`src/rtl/mux_sel_pipe.sv`:
```
// Registered NUM_IN-to-1 selector with direct or round-robin channel choice and valid/ready output.
// Latency 1 cycle; word held under backpressure, drain and reload in the same edge for full throughput.
module mux_sel_pipe #(
    parameter int WIDTH  = 16,
    parameter int NUM_IN = 8,
    parameter int SEL_W  = $clog2(NUM_IN)
) (
    input  logic                    clk,
    input  logic                    rst_n,
    input  logic                    en,
    input  logic                    mode,
    input  logic [SEL_W-1:0]        sel,
    input  logic [NUM_IN*WIDTH-1:0] in_bus,
    input  logic [NUM_IN-1:0]       in_valid,
    output logic [NUM_IN-1:0]       in_taken,
    output logic [WIDTH-1:0]        out_data,
    output logic [SEL_W-1:0]        out_chan,
    output logic                    out_valid,
    input  logic                    out_ready,
    output logic                    sel_err
);

    localparam int                NSLOT    = 2**SEL_W;
    localparam logic [SEL_W:0]    NUM_IN_L = (SEL_W+1)'(NUM_IN);
    localparam logic [SEL_W-1:0]  LAST_CH  = SEL_W'(NUM_IN-1);

    logic [WIDTH-1:0] r_out_data;
    logic [SEL_W-1:0] r_out_chan;
    logic             r_out_valid;
    logic             r_sel_err;
    logic [SEL_W-1:0] r_ptr;

    logic [WIDTH-1:0] w_ch [NSLOT];
    logic [NSLOT-1:0] w_valid_pad;
    logic [SEL_W:0]   w_sum;
    logic             w_scan_vld;
    logic [SEL_W-1:0] w_scan_idx;
    logic             w_sel_ok;
    logic             w_dir_vld;
    logic             w_win_vld;
    logic [SEL_W-1:0] w_win_idx;
    logic             w_free;
    logic             w_cap;

    // Channels padded to a power of two so any sel value indexes safely.
    always_comb begin
        for (int k = 0; k < NSLOT; k++) begin
            w_ch[k] = '0;
        end
        for (int k = 0; k < NUM_IN; k++) begin
            w_ch[k] = in_bus[k*WIDTH +: WIDTH];
        end
    end

    assign w_valid_pad = NSLOT'(in_valid);

    // Walk offsets from the far end so the nearest requester after r_ptr wins.
    always_comb begin
        w_sum      = '0;
        w_scan_vld = 1'b0;
        w_scan_idx = '0;
        for (int i = NUM_IN-1; i >= 0; i--) begin
            w_sum = {1'b0, r_ptr} + (SEL_W+1)'(i);
            if (w_sum >= NUM_IN_L) begin
                w_sum = w_sum - NUM_IN_L;
            end
            if (w_valid_pad[w_sum[SEL_W-1:0]]) begin
                w_scan_vld = 1'b1;
                w_scan_idx = w_sum[SEL_W-1:0];
            end
        end
    end

    assign w_sel_ok  = ({1'b0, sel} < NUM_IN_L);
    assign w_dir_vld = w_sel_ok & w_valid_pad[sel];
    assign w_win_vld = mode ? w_scan_vld : w_dir_vld;
    assign w_win_idx = mode ? w_scan_idx : sel;
    assign w_free    = !r_out_valid | out_ready;
    assign w_cap     = rst_n & en & w_free & w_win_vld;

    always_comb begin
        in_taken = '0;
        for (int k = 0; k < NUM_IN; k++) begin
            in_taken[k] = w_cap & (w_win_idx == SEL_W'(k));
        end
    end

    always_ff @(posedge clk or negedge rst_n) begin
        if (!rst_n) begin
            r_out_data  <= '0;
            r_out_chan  <= '0;
            r_out_valid <= 1'b0;
            r_sel_err   <= 1'b0;
            r_ptr       <= '0;
        end else begin
            r_sel_err <= en & !mode & !w_sel_ok;
            if (w_cap) begin
                r_out_data  <= w_ch[w_win_idx];
                r_out_chan  <= w_win_idx;
                r_out_valid <= 1'b1;
                if (mode) begin
                    r_ptr <= (w_win_idx == LAST_CH) ? '0 : w_win_idx + SEL_W'(1);
                end
            end else if (out_ready && r_out_valid) begin
                r_out_data  <= '0;
                r_out_valid <= 1'b0;
            end
        end
    end

    assign out_data  = r_out_data;
    assign out_chan  = r_out_chan;
    assign out_valid = r_out_valid;
    assign sel_err   = r_sel_err;

endmodule

```
`config.mk`:
```
export PLATFORM = ihp-sg13g2
export DESIGN_NAME = mux_sel_pipe
export DESIGN_NICKNAME = d
export VERILOG_FILES = /design/src/rtl/mux_sel_pipe.sv
export SDC_FILE = /design/constraint.sdc
export NUM_CORES = 1
export LEC_CHECK = 0
export ABC_AREA = 1
export BUFFER_PORTS_ARGS = -buffer_cell sg13g2_buf_2
export CORE_ASPECT_RATIO = 1.75
export CORE_MARGIN = 20
export CORE_UTILIZATION = 42
export DETAILED_ROUTE_END_ITERATION = 8
export PLACE_DENSITY = 0.69
export SLEW_MARGIN = 40
export SYNTH_ARGS = -nofsm -noshare
export SYNTH_HDL_FRONTEND = slang
export SYNTH_SLANG_ARGS = --single-unit
```
`constraint.sdc`:
```
create_clock -name clk -period 2.45 [get_ports clk]
set_clock_uncertainty 0.2 [all_clocks]
set_input_delay 0 -clock clk [delete_from_list [all_inputs] [get_ports clk]]
set_output_delay 0 -clock clk [all_outputs]
set_load 0.01 [all_outputs]
```
==> results of run 1 <==
cells in the final DEF, fill, tap and decap left out, drive strengths merged, types with 3 or more instances in the layout:
master,n
nor3,18
nand3,38
o21ai,10
dfrbpq,23
xnor2,4
nand4,3
nor2,100
nand2,179
a21oi,14
nor2b,114
buf,234
dlygate4sd3,10
inv,42
state kept, by name, indices dropped and copies added (netlist names):
| signal | cells |
|---|---|
| out_chan | 3 |
| out_data | 16 |
| out_valid | 1 |
| r_ptr | 3 |
worst paths after layout:
path	end	slack (ns)
worst max-delay path	out_data[3]$_DFFE_PN0P_	0.18
worst min-delay path	out_chan[1]$_DFFE_PN0P_	-0.008
worst max register to register	out_data[3]$_DFFE_PN0P_	0.18
worst min register to register	out_chan[1]$_DFFE_PN0P_	0.09
max in group asynchronous	out_data[15]$_DFFE_PN0P_	1.29
min in group asynchronous	out_data[11]$_DFFE_PN0P_	0.25
area by class of cell:
type | count | area [um^2]
repair buffers | 239 | 2333
inverters | 41 | 252.2
clock inverters | 1 | 5.443
multi-input cells | 486 | 4543
tie cells | 1 | 7.258
flip-flops and latches | 23 | 1130
clock buffers | 5 | 117.9
fillers | 976 | 7136
worst register-to-register path, stage by stage, from the launching register on:
cell      delay (ns)
dfrbpq_2        0.25
buf_2           0.15
nand2_1         0.09
nand3_1         0.07
buf_1           0.09
nand3_1         0.12
nand2_2         0.08
nand2_1         0.06
nand2_1         0.05
nand2_2         0.06
nand2_2         0.04
nand2_2         0.05
nand2_2         0.03
nand3_1         0.08
nand2_2         0.09
nand3_1         0.16
buf_8           0.13
buf_1           0.10
nor2b_1         0.08
nor2_1          0.06
nand2_1         0.04
nand2_1         0.05
nand3_1         0.05
power breakdown:
group	internal, mW	switching (mW)
clock	0.152	0.101
sequential	0.744	0.0792
combinational	1.37	1.99
cell families after synthesis:
| kind of cell | Yosys count | synth area share, % |
|---|---|---|
| and+or+nand+nor | 455 | 62.24 |
| xor gates and xnor gates | 6 | 1.293 |
| AOI/OAI and AO/OA | 25 | 3.582 |
| DFF | 23 | 16.73 |
| other | 1 | 0.1077 |
| buffers and inverters | 72 | 16.05 |
layer usage:
layer / vias up / wire length [um] / part of all wire [%] / GRT usage (%)
Metal2: 1953 / 10650 / 54 / 26.34
Metal3: 166 / 7585 / 39 / 12.85
Metal1: 2226 / - / - / -
Metal5: - / 0 / 0 / 0
Metal4: 0 / 1371 / 7.0 / 0.5314
timing repair:
| item | in CTS | in global routing |
|---|---|---|
| gates resized for setup | 4 | 28 |
| setup buffers | 2 | 8 |
| hold endpoints to repair | 7 | 0 |
| setup endpoints to repair | 20 | 26 |
| hold buffers | 10 | 0 |
| pin swaps | 1 | 5 |
==> flow_metrics.tcl, run 1 <==
set metrics [dict create \
    status "finished with violations" \
    violations "hold timing" \
    layout.cells.non_filler 796 \
    io_pins 173 \
    drc 0 \
    via_per_inst 5.459 \
    hp-class "input pin to flip-flop" \
    setup_tns_ns 0 \
    vias 4345 \
    port-buffer-count 171 \
    hold-path-cell-count 4 \
    drive_gt1_share_pct 47.24 \
    crit_buf_inv 4 \
    cts_root_buffer "buf_8" \
    yosysMostFrequentCell "nand2_1" \
    cp_common_cell "nand2_2" \
    synth_flop_cell "dfrbpq_1" \
    clk_path_buf_depth 2 \
    critPathRequiredTime_ns 2.28 \
    fin_nets 941 \
    dieArea_um2 28170 \
    leakage_nw 496.3 \
    antenna_found_initial 0 \
    syn_inst 582 \
    r2r-start "r_ptr[0]$_DFFE_PN0P_" \
    start_util_pct 43.39 \
    worstSetupStartpoint "r_ptr[0]$_DFFE_PN0P_" \
    period_share_pct 92.51 \
    pwr_density_cell_nw_per_um2 529.3 \
    hold-worst-slack_ns -0.008090 \
    clk_pin_slew_worst_paths_ns 0.03 \
    synth_largest_area_cell "dfrbpq_1" \
    cp-end-kind "flip-flop" \
    dpl.cell_count 770 \
    slew_headroom_pct 91.54 \
    drt_iter0_markers 304 \
    synth_top_area_share_pct 16.73 \
    drv_fanout 0 \
    ant_nets 0 \
    min_period_ns 2.267 \
    slowest_delay_ns 0.25 \
    postSynthAreaPerCell_um2 11.58 \
    cp.depth 22 \
    tapCellCount 0 \
    area_growth_pct 24.54 \
    cp_max_fo 8 \
    drv_cap 0 \
    fp-row-count 43 \
    worst_pin_slew_ns 0.2122 \
    timing_worst_setup_path_type "flip-flop to flip-flop" \
    syn_area_um2 6737 \
    grt_pass1_wl_um 28990 \
    final_area_um2 8390 \
    clock-sinks 23 \
    die_x_um 135.7 \
    yosysSeqAreaShare_pct 16.73 \
    grt_pass1_vias 4175 \
    clock_latency_ns 0.15 \
    synth_area_leaders "dfrbpq_1 (17%), nand2_1 (16%), nor2b_2 (13%)" \
    irDropWorstVdd_uv 4866 \
    setup_ws_ns 0.1835 \
    grt_usage_pct 9.534 \
    synth_nets 726 \
    worstPathArrival_ns 2.09 \
    cp-start-kind "flip-flop" \
    slew_viol_final 0 \
    wl_per_cell_um 24.63 \
    ctsHtreeMaxLevel 2 \
    cp_cell_sequence "buf_2 -> nand2_1 -> nand3_1 -> buf_1 -> nand3_1 -> nand2_2 -> nand2_1 -> nand2_1 -> nand2_2 -> nand2_2 -> nand2_2 -> nand2_2 -> nand3_1 -> nand2_2 -> nand3_1 -> buf_8 -> buf_1 -> nor2b_1 -> nor2_1 -> nand2_1 -> nand2_1 -> nand3_1" \
    place_area_um2 7902 \
    num_antenna_cells 0 \
    ys_ff_latch 23 \
    place_congestion 0.6014 \
    hp-start "en" \
    pre_cts_slack_ns -0.05700 \
    grt_start_max_net_pins 9 \
    overflow 0 \
    core_um2 15530 \
    final_hold_viol_count 1 \
    cts_buffers 5 \
    clock.fmax_ghz 0.4412 \
    yosysWarnings 1 \
    cts_tree "done" \
    worst-r2r-cell-count 22 \
    ys_types 28 \
    drt_pass1_iterations 5 \
    cp_slowest_cell "dfrbpq_2" \
    synth_common_cells "nand2_1 (153), nor2b_2 (70), nor2_2 (60), nor2b_1 (44), nor2_1 (40)" \
    routed_wl_um 19610 \
    post-route-util_pct 54.04 \
    critPathTopFamily "simple AND/OR/NAND/NOR gates" \
    power_mw 4.441 \
    hpwl_um 16850 \
    die_h_um 207.5 \
    finalSetupViolations 0 \
]
No activity file was read; power rests on OpenSTA's default activity.
==> run 2: changes to the inputs <==
--- a/config.mk
+++ b/config.mk
@@ -6,12 +6,14 @@
 export NUM_CORES = 1
 export LEC_CHECK = 0
 export ABC_AREA = 1
+export ABC_CLOCK_PERIOD_IN_PS = 2450
 export BUFFER_PORTS_ARGS = -buffer_cell sg13g2_buf_2
-export CORE_ASPECT_RATIO = 1.75
+export CORE_ASPECT_RATIO = 1.5
 export CORE_MARGIN = 20
 export CORE_UTILIZATION = 42
 export DETAILED_ROUTE_END_ITERATION = 8
 export PLACE_DENSITY = 0.69
+export SKIP_CTS_REPAIR_TIMING = 1
 export SLEW_MARGIN = 40
 export SYNTH_ARGS = -nofsm -noshare
 export SYNTH_HDL_FRONTEND = slang
==> run 2 against run 1 <==
Against the previous run: the flow still finishes with violations (hold timing); first-iteration DRC count fell by 27%; worst setup slack got worse by 0.030 ns; sequential power up 0.9%; via count decreased by 2.5%; routed wire length fell by 2.7%; critical endpoint is now out_data[9]$_DFFE_PN0P_; clock power shrank 2%; core utilization decreased by 0.75 points; total power fell by 2.7%; largest power group unchanged; worst hold slack worse by 0.0039 ns.
==> flow_metrics.tcl, run 2 (same netlist as run 1, synthesis figures left out) <==
set metrics [dict create \
    io_pins 173 \
    finalSetupViolations 0 \
    layout_commonest_cell "buf_2" \
    clk_path_buf_depth 2 \
    period_share_pct 93.74 \
    tapCellCount 0 \
    cts_tree "done" \
    pre_cts_slack_ns -0.004224 \
    route.metal4.wl_um 750 \
    wl_per_cell_um 23.99 \
    cp_common_cell "nand2_2" \
    die_h_um 195.1 \
    hpwl_um 16590 \
    place_area_um2 7835 \
    timing_worst_setup_path_type "flip-flop to flip-flop" \
    power_switching_mw 2.097 \
    clock-sinks 23 \
    pwr_density_cell_nw_per_um2 519.7 \
    cp_max_fo 8 \
    drc 0 \
    power_mw 4.322 \
    cts_root_buffer "buf_8" \
    grt_pass1_wl_um 28400 \
    dieArea_um2 27980 \
    routed_wl_um 19070 \
    leakage_nw 498.5 \
    min_period_ns 2.297 \
    num_antenna_cells 0 \
    grt_start_max_net_pins 9 \
    antenna_found_initial 0 \
    clock.fmax_ghz 0.4354 \
    ant_nets 0 \
    setup_ws_ns 0.1535 \
    grt_util_metal2_pct 24.21 \
    cts_buffers 5 \
    clk_pin_slew_worst_paths_ns 0.03 \
    ff_latch_area_um2 1130 \
    clock_latency_ns 0.14 \
    cp-end-kind "flip-flop" \
    combPwrFrac_pct 75.1 \
    final_area_um2 8315 \
    intPower_mw 2.224 \
    slew_viol_final 0 \
    via_per_inst 5.328 \
    power_frac_clock_pct 5.7 \
    p_sw_share_pct 48.51 \
    hp-class "input pin to flip-flop" \
    post-route-util_pct 53.29 \
    place_congestion 0.6267 \
    fp-row-count 40 \
    rsz0062_at_grt "true" \
    final_hold_viol_count 1 \
    status "finished with violations" \
    start_util_pct 43.17 \
    multi_input_area_um2 4583 \
    metal3_length_um 7706 \
    final_cell_mix "buf_2 (181), nand2_1 (150), nor2b_2 (72)" \
    ctsHtreeMaxLevel 2 \
    hold-worst-slack_ns -0.01199 \
    seqPwrFrac_pct 19.2 \
    metal2Wirelength_um 10610 \
    largest_register_ffs 16 \
    area_growth_pct 23.43 \
    cp_cell_sequence "buf_2 -> nand2_1 -> nand3_1 -> nand3_1 -> nand2_2 -> nand3_1 -> nand2_1 -> nand2_2 -> nand2_2 -> nand2_2 -> nand2_2 -> nand2_2 -> nand2_2 -> nand2_2 -> buf_2 -> buf_2 -> nor3_1 -> nor2_2 -> nand2_1 -> nand2_1 -> nand3_1" \
    critPathRequiredTime_ns 2.28 \
    grt_pass1_vias 4202 \
    port-buffer-count 171 \
    worst_pin_slew_ns 0.2532 \
    core_um2 15600 \
    busiest_layer "Metal2" \
    slowest_delay_ns 0.26 \
    fill_cells 1004 \
    critPathTopFamily "simple AND/OR/NAND/NOR gates" \
    irDropWorstVdd_uv 13590 \
    metal3_usage_pct 13.22 \
    drt_iter0_markers 223 \
    vias 4236 \
    fin_nets 940 \
    grt_usage_pct 9.120 \
    slew_headroom_pct 89.90 \
    grt_use_metal4_pct 0.08017 \
    cp_slowest_cell "dfrbpq_2" \
    cp-start-kind "flip-flop" \
    drv_fanout 0 \
    overflow 0 \
    worstPathArrival_ns 2.12 \
    drive_gt1_share_pct 47.80 \
    die_x_um 143.4 \
    drv_cap 0 \
    crit_buf_inv 3 \
    drt_pass1_iterations 4 \
    violations "hold timing" \
]
==> run 2: power groups by stage <==
stage / logic, mW / registers [mW] / clock network, mW
floorplan: 2.81 / 0.824 / 0
global placement: 2.91 / 0.823 / 0
detailed placement: 2.95 / 0.828 / 0
CTS: 2.96 / 0.824 / 0.253
global route: 3.58 / 0.844 / 0.266
finish: 3.24 / 0.830 / 0.248
==> run 2: through the flow <==
| step | std cells | TNS [ns] |
|---|---|---|
| 6_report | 795 | 0 |
| 5_1_grt | 795 | -0.04125 |
| 4_1_cts | 774 | -0.02769 |
| 3_5_place_dp | 768 | -0.004224 |
| 3_3_place_gp | 768 | 0 |
| 2_1_floorplan | 582 | 0 |
==> run 2: worst paths after layout <==
path	startpoint	end	slack, ns	cells after the start
setup / recovery	r_ptr[0]$_DFFE_PN0P_	out_data[9]$_DFFE_PN0P_	0.15	21
hold reg to reg	out_chan[0]$_DFFE_PN0P_	out_chan[0]$_DFFE_PN0P_	0.11	2
min in group asynchronous	rst_n	out_data[4]$_DFFE_PN0P_	0.03	2
max in group asynchronous	rst_n	out_data[2]$_DFFE_PN0P_	1.67	2
setup reg to reg	r_ptr[0]$_DFFE_PN0P_	out_data[9]$_DFFE_PN0P_	0.15	21
hold / removal	en	out_chan[0]$_DFFE_PN0P_	-0.01	4
==> run 2: layer usage <==
metal	part of all wire, %	vias up
Metal1	-	2219
Metal2	56	1887
Metal3	40	130
Metal4	3.9	0
Metal5	0	-
==> run 2: worst reg2reg max path, delay by kind of cell, from the launching register on <==
| family | cells | stage delay [ns] |
|---|---|---|
| flip-flops | 1 | 0.26 |
| buffers and inverters | 3 | 0.42 |
| AND/OR/NAND/NOR | 18 | 1.29 |
==> run 2: area by class of cell <==
class / instances / area share (%)
inverters: 41 / 3.011
flip-flops and latches: 23 / 13.59
clock buffers: 5 / 1.418
clock inverters: 1 / 0.06546
tie cells: 1 / 0.08728
repair buffers: 238 / 26.71
multi-input cells: 486 / 55.12
==> run 3: changes to the inputs <==
--- a/config.mk
+++ b/config.mk
@@ -6,13 +6,13 @@
 export NUM_CORES = 1
 export LEC_CHECK = 0
 export ABC_AREA = 1
-export ABC_CLOCK_PERIOD_IN_PS = 2450
+export ABC_CLOCK_PERIOD_IN_PS = 2500
 export BUFFER_PORTS_ARGS = -buffer_cell sg13g2_buf_2
 export CORE_ASPECT_RATIO = 1.5
 export CORE_MARGIN = 20
-export CORE_UTILIZATION = 42
+export CORE_UTILIZATION = 30
 export DETAILED_ROUTE_END_ITERATION = 8
-export PLACE_DENSITY = 0.69
+export PLACE_DENSITY = 0.52
 export SKIP_CTS_REPAIR_TIMING = 1
 export SLEW_MARGIN = 40
 export SYNTH_ARGS = -nofsm -noshare
==> constraint.sdc (replaced) <==
create_clock -name clk -period 2.5 [get_ports clk]
set_clock_uncertainty 0.2 [all_clocks]
set_input_delay 0 -clock clk [delete_from_list [all_inputs] [get_ports clk]]
set_output_delay 0 -clock clk [all_outputs]
set_load 0.01 [all_outputs]
==> run 3 against run 2 <==
Against the previous run: the run now ends clean; non-clock buffer count rose by 2; global-route usage fell by 1.9 points; clock power barely moved; sequential share of layout area rose by 0.087 points; count of clock-buffer cells in the layout did not move; cell count rose by 0.25%; worst hold slack improved by 0.014 ns; critical path depth rose by 2; via count fell by 2.8%; largest cell class unchanged; combinational power fell by 2%; first-iteration DRC count fell by 27%; cell area fell by 0.63%.
==> flow_metrics.tcl, run 3 (same netlist as run 1, synthesis figures left out) <==
set metrics [dict create \
    drv_fanout 0 \
    grt_start_max_net_pins 9 \
    wl_per_cell_um 24.88 \
    status "completed" \
    dpl.cell_count 775 \
    reg2reg_slack_ns 0.23 \
    antenna_found_initial 0 \
    place_congestion 0.6218 \
    metal2Wirelength_um 10460 \
    final_cell_mix "buf_2 (187), nand2_1 (153), nor2b_2 (70)" \
    start_util_pct 31.10 \
    slew_headroom_pct 90.22 \
    largest_register_ffs 16 \
    grt_usage_pct 7.266 \
    hp-class "input pin to flip-flop" \
    clock.fmax_ghz 0.4409 \
    cp-end-kind "flip-flop" \
    area_growth_pct 22.65 \
    cp_slowest_cell "dfrbpq_2" \
    slew_viol_final 0 \
    min_period_ns 2.268 \
    cts_buffers 5 \
    die_x_um 162.4 \
    layout_commonest_cell "buf_2" \
    worstPathArrival_ns 2.08 \
    core_um2 21660 \
    setup_ws_ns 0.2320 \
    final_hold_viol_count 0 \
    place_area_um2 7929 \
    metal3_length_um 8934 \
    port-buffer-count 171 \
    critPathRequiredTime_ns 2.31 \
    drc 0 \
    fin_nets 942 \
    layout.cells.non_filler 797 \
    cts_root_buffer "buf_8" \
    fp-row-count 47 \
    dieArea_um2 36290 \
    drt_iter0_markers 162 \
    clk_path_buf_depth 2 \
    overflow 0 \
    ctsHtreeMaxLevel 2 \
    finalSetupViolations 0 \
    routed_wl_um 19830 \
    irDropWorstVdd_uv 11070 \
    final_area_um2 8263 \
    pre_cts_slack_ns 0.05535 \
    hold-worst-slack_ns 0.001566 \
    drt_pass1_iterations 4 \
    vias 4116 \
    drv_cap 0 \
    pwr_density_cell_nw_per_um2 512.7 \
    num_antenna_cells 0 \
    top_layer "Metal4" \
    leakage_nw 871.9 \
    tapCellCount 0 \
    period_share_pct 90.72 \
    worst_pin_slew_ns 0.2453 \
    via_per_inst 5.164 \
    clock_latency_ns 0.14 \
    slowest_delay_ns 0.23 \
    route.metal4.wl_um 439 \
    clock-sinks 23 \
    io_pins 173 \
    cp_cell_sequence "buf_8 -> inv_8 -> buf_1 -> nand2_1 -> nand2_1 -> inv_1 -> nand2_2 -> nand2_2 -> nor2_2 -> nor2_2 -> nand2_1 -> nand2_1 -> nand2_1 -> nand2_1 -> nand2_1 -> nand3_1 -> nand2_2 -> nand3_1 -> buf_4 -> buf_4 -> buf_1 -> xor2_1 -> a21oi_1" \
    ant_nets 0 \
    drive_gt1_share_pct 46.17 \
    timing_worst_setup_path_type "flip-flop to flip-flop" \
    die_h_um 223.5 \
    cts_tree "done" \
    hpwl_um 17390 \
    cp_common_cell "nand2_1" \
    clk_pin_slew_worst_paths_ns 0.03 \
    grt_pass1_vias 4291 \
    cp_max_fo 8 \
    cp-start-kind "flip-flop" \
    grt_pass1_wl_um 29430 \
]
[run 3: per-layer routing]
| metal | track usage [%] | vias to the layer above |
|---|---|---|
| Metal1 | - | 2226 |
| Metal2 | 17.60 | 1812 |
| Metal3 | 11.94 | 78 |
| Metal4 | 0.09811 | 0 |
| Metal5 | 0 | - |
[run 3: path summary, 6_finish.rpt]
kind                                          from                  endpoint  cells past startpoint
hold / removal                         in_bus[104]   out_data[8]$_DFFE_PN0P_                      6
hold reg to reg            out_chan[1]$_DFFE_PN0P_   out_chan[1]$_DFFE_PN0P_                      2
min in group asynchronous                    rst_n   out_data[4]$_DFFE_PN0P_                      2
setup / recovery              r_ptr[0]$_DFFE_PN0P_      r_ptr[2]$_DFFE_PN0P_                     23
max in group asynchronous                    rst_n  out_data[13]$_DFFE_PN0P_                      5
setup reg to reg              r_ptr[0]$_DFFE_PN0P_      r_ptr[2]$_DFFE_PN0P_                     23
[run 3: power breakdown]
part	total (mW)	switching, mW	internal (mW)
Combinational	3.18	1.88	1.30
Clock	0.245	0.0957	0.149
Sequential	0.810	0.0802	0.729
[run 3: layout make-up]
type	count	area (um^2)
clock inverter	1	5.443
fill	1529	13400
clock buffer	5	117.9
inverter	41	246.8
timing repair buffer	240	2234
tie	1	7.258
multi-input combinational	486	4521
sequential	23	1130
[run 3: stage by stage]
step / TNS [ns] / util, % / total power, mW
2_1_floorplan: 0 / - / 3.560
3_3_place_gp: 0 / 36.61 / 3.838
3_5_place_dp: 0 / 36.61 / 3.859
4_1_cts: -0.001139 / 37.18 / 4.115
5_1_grt: -0.008641 / 38.15 / 4.627
6_report: 0 / 38.15 / 4.237
[run 3: worst max-delay path: cells and delay by family (launching register included)]
kind	cells	cell delay, ns
AOI/OAI and AO/OA	1	0.07
xor gates and xnor gates	1	0.13
buffers and inverters	7	0.71
DFF	1	0.23
and+or+nand+nor	14	0.83
